$ cat config.mk
export PLATFORM = asap7
export DESIGN_NAME = ddr_req_arbiter
export DESIGN_NICKNAME = d
export VERILOG_FILES = /design/src/rtl/mcu_ddr_pkg.sv /design/src/rtl/rr_pick3.sv /design/src/rtl/ddr_req_arbiter.sv
export SDC_FILE = /design/constraint.sdc
export NUM_CORES = 1
export LEC_CHECK = 0
export BUFFER_PORTS_ARGS = -buffer_cell BUFx2_ASAP7_75t_R
export CORE_MARGIN = 2
export CORE_UTILIZATION = 49
export CORNER = BC
export DETAILED_ROUTE_END_ITERATION = 6
export PLACE_DENSITY_LB_ADDON = 0.12
export SYNTH_ARGS = -nofsm -noshare
export SYNTH_HDL_FRONTEND = slang
export SYNTH_SLANG_ARGS = --single-unit
$ cat constraint.sdc
# times in ps, capacitances in fF
create_clock -name clk_166M66 -period 200 [get_ports clk_166M66]
set_input_delay 20 -clock clk_166M66 [delete_from_list [all_inputs] [get_ports clk_166M66]]
set_output_delay 20 -clock clk_166M66 [all_outputs]
set_load 5 [all_outputs]
$ cat src/rtl/mcu_ddr_pkg.sv
// Shared MCU/DDR definitions: arbiter state encodings, controller command codes, requester indices.
package mcu_ddr_pkg;

  typedef enum logic [1:0] {
    ST_IDLE  = 2'd0,
    ST_ISSUE = 2'd1,
    ST_XFER  = 2'd2,
    ST_DONE  = 2'd3
  } state_t;

  localparam logic [2:0] DDR_CMD_WRITE = 3'b000;
  localparam logic [2:0] DDR_CMD_READ  = 3'b001;

  localparam logic [1:0] REQ_PSC = 2'd0;
  localparam logic [1:0] REQ_DSC = 2'd1;
  localparam logic [1:0] REQ_L2  = 2'd2;

endpackage

$ cat src/rtl/rr_pick3.sv
// Combinational 3-way round-robin selector; zero latency, no flow control.
// Priority order is ptr+1, ptr+2, ptr (mod 3); gnt is one-hot or zero.
module rr_pick3 (
  input  logic [2:0] req,
  input  logic [1:0] ptr,
  output logic [2:0] gnt,
  output logic [1:0] index
);

  always_comb begin
    logic [2:0] cand;
    gnt   = '0;
    index = '0;
    cand  = '0;
    // Walk lowest priority first so the last hit is the highest-priority requester.
    for (int k = 3; k >= 1; k--) begin
      cand = {1'b0, ptr} + 3'(k);
      if (cand >= 3'd3) cand = cand - 3'd3;
      if (cand >= 3'd3) cand = cand - 3'd3;
      if (req[cand[1:0]]) begin
        gnt   = 3'b001 << cand[1:0];
        index = cand[1:0];
      end
    end
  end

endmodule

$ cat src/rtl/ddr_req_arbiter.sv
// Round-robin owner of the DDR3 user port for psc/dsc/l2; grant one cycle after a request is sampled.
// Command held until i_ddr_op_rdy; burst paced by i_ddr_beat_vld; i_ddr_ready low aborts to IDLE.
module ddr_req_arbiter
  import mcu_ddr_pkg::*;
#(
  parameter int BURST_LENTH = 8,
  parameter int ADDR_W      = 28,
  parameter int NUM_REQ     = 3
) (
  input  logic                      clk_166M66,
  input  logic                      mcu_sys_rst,
  input  logic                      i_ddr_ready,
  input  logic [NUM_REQ-1:0]        i_req,
  input  logic [NUM_REQ-1:0]        i_rw,
  input  logic [NUM_REQ*ADDR_W-1:0] i_addr,
  output logic [NUM_REQ-1:0]        o_grant,
  output logic [NUM_REQ-1:0]        o_done,
  output logic                      o_ddr_op_en,
  output logic [2:0]                o_ddr_op_cmd,
  output logic [ADDR_W-1:0]         o_ddr_op_addr,
  input  logic                      i_ddr_op_rdy,
  input  logic                      i_ddr_beat_vld,
  output logic                      o_busy
);

  localparam int BEAT_W = $clog2(BURST_LENTH);
  localparam logic [BEAT_W-1:0] LAST_BEAT = BEAT_W'(BURST_LENTH - 1);

  state_t              state, state_nxt;
  logic [1:0]          rr_ptr;
  logic [BEAT_W-1:0]   beat_cnt;
  logic [NUM_REQ-1:0]  grant_q;
  logic [2:0]          cmd_q;
  logic [ADDR_W-1:0]   addr_q;
  logic [2:0]          pick_gnt;
  logic [1:0]          pick_idx;
  logic                do_grant, do_accept, do_beat, do_release;

  rr_pick3 u_pick (
    .req   (i_req),
    .ptr   (rr_ptr),
    .gnt   (pick_gnt),
    .index (pick_idx)
  );

  always_ff @(posedge clk_166M66) begin
    if (mcu_sys_rst) state <= ST_IDLE;
    else             state <= state_nxt;
  end

  always_comb begin
    state_nxt   = state;
    do_grant    = 1'b0;
    do_accept   = 1'b0;
    do_beat     = 1'b0;
    do_release  = 1'b0;
    o_ddr_op_en = (state == ST_ISSUE);
    o_busy      = (state != ST_IDLE);
    o_done      = (state == ST_DONE) ? grant_q : '0;
    // Losing calibration wins over any handshake in the same cycle.
    case (state)
      ST_IDLE: begin
        if (i_ddr_ready && |i_req) begin
          state_nxt = ST_ISSUE;
          do_grant  = 1'b1;
        end
      end
      ST_ISSUE: begin
        if (!i_ddr_ready) begin
          state_nxt  = ST_IDLE;
          do_release = 1'b1;
        end else if (i_ddr_op_rdy) begin
          state_nxt = ST_XFER;
          do_accept = 1'b1;
        end
      end
      ST_XFER: begin
        if (!i_ddr_ready) begin
          state_nxt  = ST_IDLE;
          do_release = 1'b1;
        end else if (i_ddr_beat_vld) begin
          do_beat = 1'b1;
          if (beat_cnt == LAST_BEAT) state_nxt = ST_DONE;
        end
      end
      ST_DONE: begin
        state_nxt  = ST_IDLE;
        do_release = 1'b1;
      end
      default: state_nxt = ST_IDLE;
    endcase
  end

  always_ff @(posedge clk_166M66) begin
    if (mcu_sys_rst) begin
      rr_ptr   <= REQ_L2;
      beat_cnt <= '0;
      grant_q  <= '0;
      cmd_q    <= '0;
      addr_q   <= '0;
    end else begin
      if (do_grant) begin
        grant_q <= pick_gnt;
        rr_ptr  <= pick_idx;
        cmd_q   <= i_rw[pick_idx] ? DDR_CMD_WRITE : DDR_CMD_READ;
        addr_q  <= i_addr[int'(pick_idx)*ADDR_W +: ADDR_W];
      end
      if (do_release) grant_q <= '0;
      if (do_accept)  beat_cnt <= '0;
      if (do_beat)    beat_cnt <= beat_cnt + BEAT_W'(1);
    end
  end

  assign o_grant       = grant_q;
  assign o_ddr_op_cmd  = cmd_q;
  assign o_ddr_op_addr = addr_q;

endmodule

==> run summary, run 1 <==
status: finished, final reports clean
GR Layer Usage M3: 14.8%
Chip Width: 12.7 µm
Buf+Inv Stages, Crit Path: 1
via count: 3,584
grt total ovfl: 0
Hold EP: o_ddr_op_addr[23]
Top Family by Delay on Critical Path: compound AO/OA/AOI/OAI gates
GR M4 Demand/Resource: 3.93%
clk_skew: 3.95 ps
most used routing layer: M2
prevailing post-synth register cell: DFFHQNx1
IO Pins: 134
ys async rst share: 0%
CP Launch Type: flip-flop
TritonCTS sink count: 39
total track usage: 7.99%
post-route ant nets: 0
CTS buffer count: 5
Worst-path clk slew: 26 ps
Tot Pwr: 810 µW
clk buf depth: 2
drc violations: 0
Final Wtd Congestion: 0.550
Core Area: 71.9 µm²
port bufs: 131
Seq/Total Area, Yosys: 30.9%
fin util: 67.8%
slew at the pin closest to its max-slew limit: 52.4 ps
Non-Filler Instances: 517
die footprint: 160 µm²
P per Cell Area: 16,600 nW/µm²
M2 Track Usage GR: 15.6%
diodes inserted: 0
Tcrit/Tclk final: 93.3%
Core Rows: 31
Most common cell on crit path: AO21x1
launch point of the worst reg-to-reg path: rr_ptr[0]
Final Max Tran Viols: 0
Yosys Warn Count: 1
Yosys top cell by area: DFFHQNx1
DRT iter0 DRCs: 154
Initial Util: 51.2%
wire length after detailed routing: 1.11 mm
RSZ-0062 raised after global routing: false
min-delay src: i_addr[79]
TritonCTS clock tree: done
vias per cell: 6.93
Critical Path End Type: flip-flop
chip height: 12.7 µm
DP HPWL: 877 µm
CP required: 238 ps
slowest stage cell, crit path: DFFHQNx1
Worst Path Max Fanout: 10
cell count after synthesis: 320
post-place setup slack: 13.7 ps
Min Clock Period, post-route: 187 ps
worst min-delay path class: primary input to flip-flop
LEAKAGE: 28.5 nW
Yosys cell types: 26
Syn Area/Cell: 0.115 µm²
placed insts: 499
flop-to-flop setup slack: 13 ps
Nets: 549
worst skew pair latency: 39 ps
Final setup viols: 0
critical path type: flip-flop to flip-flop
reg2reg end: o_ddr_op_cmd[0]
H-tree depth: 2
area growth from synthesis to layout: 32.4%
Clock Tree Root: BUFx2
setup TNS: 0 ps
drt pass-1 iters: 4
CP peak stage delay: 61 ps
#FFs+latches synth: 39
Critical Path AT: 225 ps
largest cells by area after synthesis: DFFHQNx1 (31%), AO221x1 (11%), AO21x1 (9.7%), AND4x1 (8.3%), NOR2x1 (8.1%)
synthesized area: 36.8 µm²
first-pass GRT wire length: 1.66 mm
share of post-route cells with drive strength above 1: 40.4%
top post-synthesis cells by count: INVx1 (43), AO21x1 (41), DFFHQNx1 (39), NOR2x1 (34), AND3x1 (33)
Worst slew margin: 83.6%
number of global-route vias before repair: 3,281
area share of the largest cell type after synthesis: 30.9%
Max Clk Rate: 5360 MHz
Max-Cap Viols: 0
Final Hold Fails: 0
worst hold stages: 3
largest net degree at the start of global routing: 33
top-count cell post-synth: INVx1
critical path, cell by cell: AO21x1 > AOI221x1 > BUFx3 > AO21x1 > OA211x2 > AO21x1
Final WS setup: 13.5 ps
drt wl/cell: 2.15 µm
Worst VDD drop: 4.10 mV
Reg2Reg Depth: 6
-- sequential cells by signal, indices dropped and copies added (netlist names) --
name and flops:
o_ddr_op_cmd 1, state 2, o_ddr_op_addr 28, rr_ptr 2, beat_cnt 3, o_grant 3
-- cell usage in the layout (no fill, tap or decap), types with 2 or more instances in the layout --
master	Yosys	routed
AND2x2	6	6
AOI21x1	4	4
INVx1	43	43
NOR2x1	34	34
AND4x1	30	30
TIELOx1	1	2
AO221x1	28	28
NAND2x1	6	6
BUFx6f	4	4
AO21x1	41	41
DFFHQNx1	39	39
OR2x2	2	2
OAI21x1	3	3
BUFx2	24	148
BUFx3	6	15
AND3x1	33	33
OR3x1	3	3
OA211x2	5	5
-- layer usage --
layer | up-vias | routed length, µm | part of all wire, %
M7 | - | 0 | 0
M6 | 0 | 0 | 0
M5 | 2 | 114 | 10
M4 | 87 | 141 | 13
M3 | 289 | 474 | 43
M2 | 1810 | 380 | 34
M1 | 1396 | - | -
-- worst min-delay path: cells and delay by family --
family | cells | cell delay [ps]
simple gates | 1 | 10
buf+inv | 1 | 10
compound gates | 1 | 15
-- how the worst max path moves through the flow --
stage / start / to / slack (ps) / depth (start not counted)
3_3_place_gp: rr_ptr[0] / o_ddr_op_cmd[0] / 16 / 6
3_5_place_dp: rr_ptr[0] / o_ddr_op_addr[19] / 14 / 5
4_1_cts: rr_ptr[0] / o_ddr_op_cmd[0] / 14 / 6
2_1_floorplan: rr_ptr[0] / o_ddr_op_addr[10] / 20 / 8
5_1_grt: rr_ptr[0] / o_ddr_op_addr[19] / 6 / 5
6_report: rr_ptr[0] / o_ddr_op_cmd[0] / 13 / 6
-- area by class of cell --
type                            count  area (µm²)
Inverter                           43        1.88
Clock buffer                        8       0.744
Timing Repair Buffer              160        12.2
Fill cell                         423        23.1
Tap cell                           62        1.81
Tie cell                            2      0.0875
Sequential cell                    39        11.4
Multi-Input combinational cell    203        20.7
-- kinds of logic (layout without fill, tap and decap cells) --
family                 Yosys count  in the layout  share of synthesized area, %
AND/OR/NAND/NOR                118            118                          29.8
buffers and inverters           77            211                          12.9
other                            1              2                         0.119
AO/OA/AOI/OAI                   85             85                          26.3
flip-flops                      39             39                          30.9
-- where the power goes --
part / total, mW / internal (mW) / switching (mW)
logic: 0.288 / 0.137 / 0.150
clock network: 0.176 / 0.0801 / 0.0954
registers: 0.346 / 0.328 / 0.0181
total: 0.810 / 0.546 / 0.264
-- metrics by stage --
| stage | instance area, µm² | hold WS [ps] |
|---|---|---|
| finish | 48.7 | 2.05 |
| global route | 48.7 | 0.0315 |
| CTS | 48.2 | 0.856 |
| detailed placement | 47.3 | 40.1 |
| global placement | 47.3 | 40.2 |
| floorplan | 36.9 | 19.5 |
-- timing repair --
action | in CTS | in global routing
hold buffers | 3 | 7
endpoints found under the setup margin | 0 | 0
setup buffers | 0 | 0
hold endpoints to repair | 3 | 7
gates resized for setup | 0 | 0
Note: power is estimated with default switching activity, not from simulation.
==> run 2: changes to the inputs <==
--- a/config.mk
+++ b/config.mk
@@ -7,8 +7,9 @@
 export LEC_CHECK = 0
 export BUFFER_PORTS_ARGS = -buffer_cell BUFx2_ASAP7_75t_R
 export CORE_MARGIN = 2
-export CORE_UTILIZATION = 49
+export CORE_UTILIZATION = 52
 export CORNER = BC
+export CTS_CLUSTER_SIZE = 24
 export DETAILED_ROUTE_END_ITERATION = 6
 export PLACE_DENSITY_LB_ADDON = 0.12
 export SYNTH_ARGS = -nofsm -noshare
==> constraint.sdc (replaced) <==
# times in ps, capacitances in fF
create_clock -name clk_166M66 -period 217 [get_ports clk_166M66]
set_input_delay 21.7 -clock clk_166M66 [delete_from_list [all_inputs] [get_ports clk_166M66]]
set_output_delay 21.7 -clock clk_166M66 [all_outputs]
set_load 5 [all_outputs]
==> run 2 against run 1 <==
Compared with the run above: critical endpoint unchanged; worst hold slack improved by 0.86 ps; die area decreased by 4.0%; total power decreased by 9.9%; setup slack improved by 12 ps.
==> run summary, run 2 (same netlist as run 1, synthesis figures left out) <==
Final WS setup: 25.2 ps
flop-to-flop setup slack: 25 ps
TritonCTS sink count: 39
Reg2Reg Depth: 6
M3 WL: 466 µm
chip height: 12.4 µm
Final Max Tran Viols: 0
Largest register FFs: 28
post-route ant nets: 0
min-delay src: i_addr[65]
worst min-delay path class: primary input to flip-flop
CTS buffer count: 5
wire length after detailed routing: 1.12 mm
Critical Path AT: 232 ps
RSZ-0062 raised after global routing: false
port bufs: 131
drt pass-1 iters: 4
Chip Width: 12.4 µm
Final setup viols: 0
Critical Path End Type: flip-flop
via count: 3,510
status: finished, final reports clean
number of global-route vias before repair: 3,298
Max-Cap Viols: 0
reg2reg end: o_ddr_op_cmd[0]
drc violations: 0
M2 WL: 382 µm
Min Clock Period, post-route: 192 ps
post-place setup slack: 21.7 ps
grt total ovfl: 0
top sig layer: M5
Worst slew margin: 76.5%
Nets: 538
first-pass GRT wire length: 1.68 mm
fin util: 70.8%
setup TNS: 0 ps
launch point of the worst reg-to-reg path: rr_ptr[0]
LEAKAGE: 27.7 nW
diodes inserted: 0
most common cell after layout, fill and taps aside: BUFx2
die footprint: 154 µm²
Tot Pwr: 729 µW
Final Hold Fails: 0
postcts setup bufs: 0
P per Cell Area: 15,300 nW/µm²
Tcrit/Tclk final: 88.4%
most frequent cells in the layout: BUFx2 (139), INVx1 (43), AO21x1 (41)
TritonCTS clock tree: done
Hold EP: o_ddr_op_addr[9]
worst hold stages: 3
FF/Latch Area: 11.4 µm²
worst skew pair latency: 39 ps
DRT iter0 DRCs: 199
# hold bufs at CTS: 2
IO Pins: 134
Multi-input gate area: 20.7 µm²
Worst VDD drop: 3.58 mV
vias per cell: 6.96
Max Clk Rate: 5210 MHz
Worst-path clk slew: 28 ps
clk buf depth: 2
Initial Util: 54.7%
Core Area: 67.4 µm²
share of post-route cells with drive strength above 1: 39.0%
largest net degree at the start of global routing: 30
CP Launch Type: flip-flop
DP HPWL: 858 µm
drt wl/cell: 2.21 µm
Fill cells: 409
DR WL M4: 155 µm
Gates resized, CTS repair: 0
area growth from synthesis to layout: 29.5%
Worst Path Max Fanout: 16
slew at the pin closest to its max-slew limit: 75.3 ps
CP required: 257 ps
Final Wtd Congestion: 0.565
Core Rows: 30
Clock Tree Root: BUFx2
total track usage: 8.48%
H-tree depth: 2
critical path type: flip-flop to flip-flop
clk_skew: 2.74 ps
-- run 2: changes by cell type in the layout (fill, tap and decap cells not counted), sizes merged --
cell	delta
BUF	-11
-- run 2: stage by stage --
stage	instances	hold slack, ps	area, µm²
floorplan	321	21.2	36.9
global placement	494	40.4	46.9
detailed placement	494	40.0	46.9
CTS	504	2.12	47.7
global route	504	1.26	47.7
finish	504	2.91	47.7
-- run 2: worst max-delay path, stage by stage, from the launching register on --
cell      delay, ps
DFFHQNx1         61
AO21x1           19
AOI221x1         22
BUFx3            31
AO21x1           18
OA211x2          25
AO21x1           16
-- run 2: cell type report --
type / instances / share of cell area [%]
inverter: 43 / 3.94
clock buffer: 8 / 1.41
multi-input combinational: 203 / 43.3
tap: 60 / 3.67
timing repair buffer: 149 / 23.6
sequential: 39 / 23.8
tie: 2 / 0.183
-- run 2: how the worst max path moves through the flow --
stage               from           endpoint
6_report       rr_ptr[0]    o_ddr_op_cmd[0]
3_5_place_dp   rr_ptr[0]    o_ddr_op_cmd[0]
4_1_cts        rr_ptr[0]    o_ddr_op_cmd[0]
3_3_place_gp   rr_ptr[1]   o_ddr_op_addr[7]
5_1_grt        rr_ptr[0]    o_ddr_op_cmd[0]
2_1_floorplan  rr_ptr[0]  o_ddr_op_addr[10]
-- run 2: routing by layer --
layer  up-vias  GRT usage (%)
M7           -              0
M6           0              0
M5           0           5.07
M4          83           3.82
M3         289           14.9
M2        1764           18.1
M1        1374              -
-- run 2: where the power goes --
part / internal (mW) / total (mW) / switching [mW]
clock network: 0.0591 / 0.150 / 0.0914
registers: 0.303 / 0.319 / 0.0165
logic: 0.122 / 0.260 / 0.138
total: 0.484 / 0.729 / 0.246
==> run 3: changes to the inputs <==
--- a/config.mk
+++ b/config.mk
@@ -5,12 +5,14 @@
 export SDC_FILE = /design/constraint.sdc
 export NUM_CORES = 1
 export LEC_CHECK = 0
+export ABC_CLOCK_PERIOD_IN_PS = 217
 export BUFFER_PORTS_ARGS = -buffer_cell BUFx2_ASAP7_75t_R
 export CORE_MARGIN = 2
-export CORE_UTILIZATION = 52
+export CORE_UTILIZATION = 50
 export CORNER = BC
 export CTS_CLUSTER_SIZE = 24
 export DETAILED_ROUTE_END_ITERATION = 6
+export HOLD_SLACK_MARGIN = 3.0
 export PLACE_DENSITY_LB_ADDON = 0.12
 export SYNTH_ARGS = -nofsm -noshare
 export SYNTH_HDL_FRONTEND = slang
==> run 3 against run 2 <==
Compared with the run above: non-clock buffer count increased by 27; register-to-register slack lost 14 ps; global-route usage rose by 0.083 points; utilization fell by 0.70 points; die area is 2.7% higher; total power rose by 4.7%; routed wire length up 4.7%; fmax fell by 6.8%; critical path type unchanged.
==> run summary, run 3 (same netlist as run 1, synthesis figures left out) <==
CP peak stage delay: 57 ps
TritonCTS sink count: 39
Non-Filler Instances: 533
port bufs: 131
P per Cell Area: 15,300 nW/µm²
CP Launch Type: flip-flop
Core Rows: 31
Worst-path clk slew: 30 ps
wire length after detailed routing: 1.17 mm
LEAKAGE: 29.1 nW
Max Clk Rate: 4860 MHz
IO Pins: 134
drt pass-1 iters: 4
Worst Path Max Fanout: 30
die footprint: 158 µm²
most common cell after layout, fill and taps aside: BUFx2
diodes inserted: 0
Final Hold Fails: 0
Nets: 565
Critical Path End Type: flip-flop
Max-Cap Viols: 0
number of global-route vias before repair: 3,483
critical path type: flip-flop to flip-flop
drc violations: 0
drt wl/cell: 2.19 µm
first-pass GRT wire length: 1.78 mm
share of post-route cells with drive strength above 1: 42.5%
clk_skew: 4.41 ps
chip height: 12.6 µm
# hold bufs at CTS: 20
Multi-input gate area: 20.7 µm²
Top Family by Delay on Critical Path: compound AO/OA/AOI/OAI gates
status: finished, final reports clean
worst skew pair latency: 41 ps
Clock Tree Root: BUFx2
total track usage: 8.57%
GR M4 Demand/Resource: 3.87%
Tcrit/Tclk final: 94.9%
Core Area: 71.0 µm²
placed insts: 498
Final setup viols: 0
Critical Path AT: 246 ps
Worst VDD drop: 4.54 mV
Min Clock Period, post-route: 206 ps
H-tree depth: 2
via count: 3,652
Final Max Tran Viols: 0
slew at the pin closest to its max-slew limit: 90.9 ps
CTS buffer count: 5
area growth from synthesis to layout: 35.1%
most frequent cells in the layout: BUFx2 (163), INVx1 (43), AO21x1 (41)
fin util: 70.1%
slowest stage cell, crit path: OA211x2
TritonCTS clock tree: done
FF/Latch Area: 11.4 µm²
post-route ant nets: 0
most used routing layer: M2
GR Layer Usage M3: 16.0%
DP HPWL: 890 µm
Chip Width: 12.6 µm
DRT iter0 DRCs: 165
M2 Track Usage GR: 17.4%
setup TNS: 0 ps
grt total ovfl: 0
postcts setup bufs: 0
Buf+Inv Stages, Crit Path: 1
clk buf depth: 2
Initial Util: 51.9%
critical path, cell by cell: INVx1 > OR3x1 > OA211x2 > AO21x1 > AO221x1
vias per cell: 6.85
Final Wtd Congestion: 0.567
Worst slew margin: 71.6%
Gates resized, CTS repair: 0
Fill cells: 421
largest net degree at the start of global routing: 31
CP required: 257 ps
RSZ-0062 raised after global routing: false
worst min-delay path class: primary input to flip-flop
Largest register FFs: 28
[run 3: changes by cell type in the layout (fill, tap and decap cells not counted)]
cell,delta
BUFx6f,-2
BUFx3,+4
BUFx4f,-1
INVx3,+1
BUFx12,+1
BUFx2,+24
[run 3: path summary, 6_finish.rpt]
kind	from	to	slack, ps	depth (start not counted)
hold / removal	i_addr[65]	o_ddr_op_addr[9]	4	3
setup / recovery	rr_ptr[1]	o_ddr_op_addr[3]	11	5
hold reg to reg	beat_cnt[2]	beat_cnt[2]	42	1
setup reg to reg	rr_ptr[1]	o_ddr_op_addr[3]	11	5
[run 3: cell type report]
class / count / area share, %
sequential: 39 / 22.9
multi-input combinational: 203 / 41.5
clock inverter: 1 / 0.147
clock buffer: 7 / 1.44
tie: 2 / 0.176
tap: 62 / 3.63
timing repair buffer: 176 / 26.4
inverter: 43 / 3.78
[run 3: stage by stage]
step / setup slack [ps] / hold slack [ps] / total power, mW / area [µm²]
final: 11.1 / 3.89 / 0.764 / 49.7
after global routing: 9.80 / 3.25 / 0.783 / 49.7
after CTS: 17.6 / 3.00 / 0.760 / 49.2
after detailed placement: 14.1 / 40.3 / 0.589 / 47.0
after global placement: 17.1 / 40.3 / 0.587 / 47.0
after floorplan: 37.0 / 21.2 / 0.513 / 36.9
[run 3: worst min-delay path, delay by kind of cell]
family          cells  cell delay (ps)
buf+inv             1               10
compound gates      1               15
simple gates        1               10
[run 3: power breakdown]
group | switching (mW) | internal (mW) | leakage [nW]
registers | 0.0167 | 0.303 | 6.33
logic | 0.142 | 0.129 | 22.1
clock network | 0.0972 | 0.0761 | 0.582
total | 0.256 | 0.508 | 29.1
[run 3: metal layers]
layer / wire length [µm] / share of wire, %
M3: 519 / 44
M6: 0 / 0
M2: 391 / 33
M4: 148 / 13
M5: 109 / 9.3
M7: 0 / 0
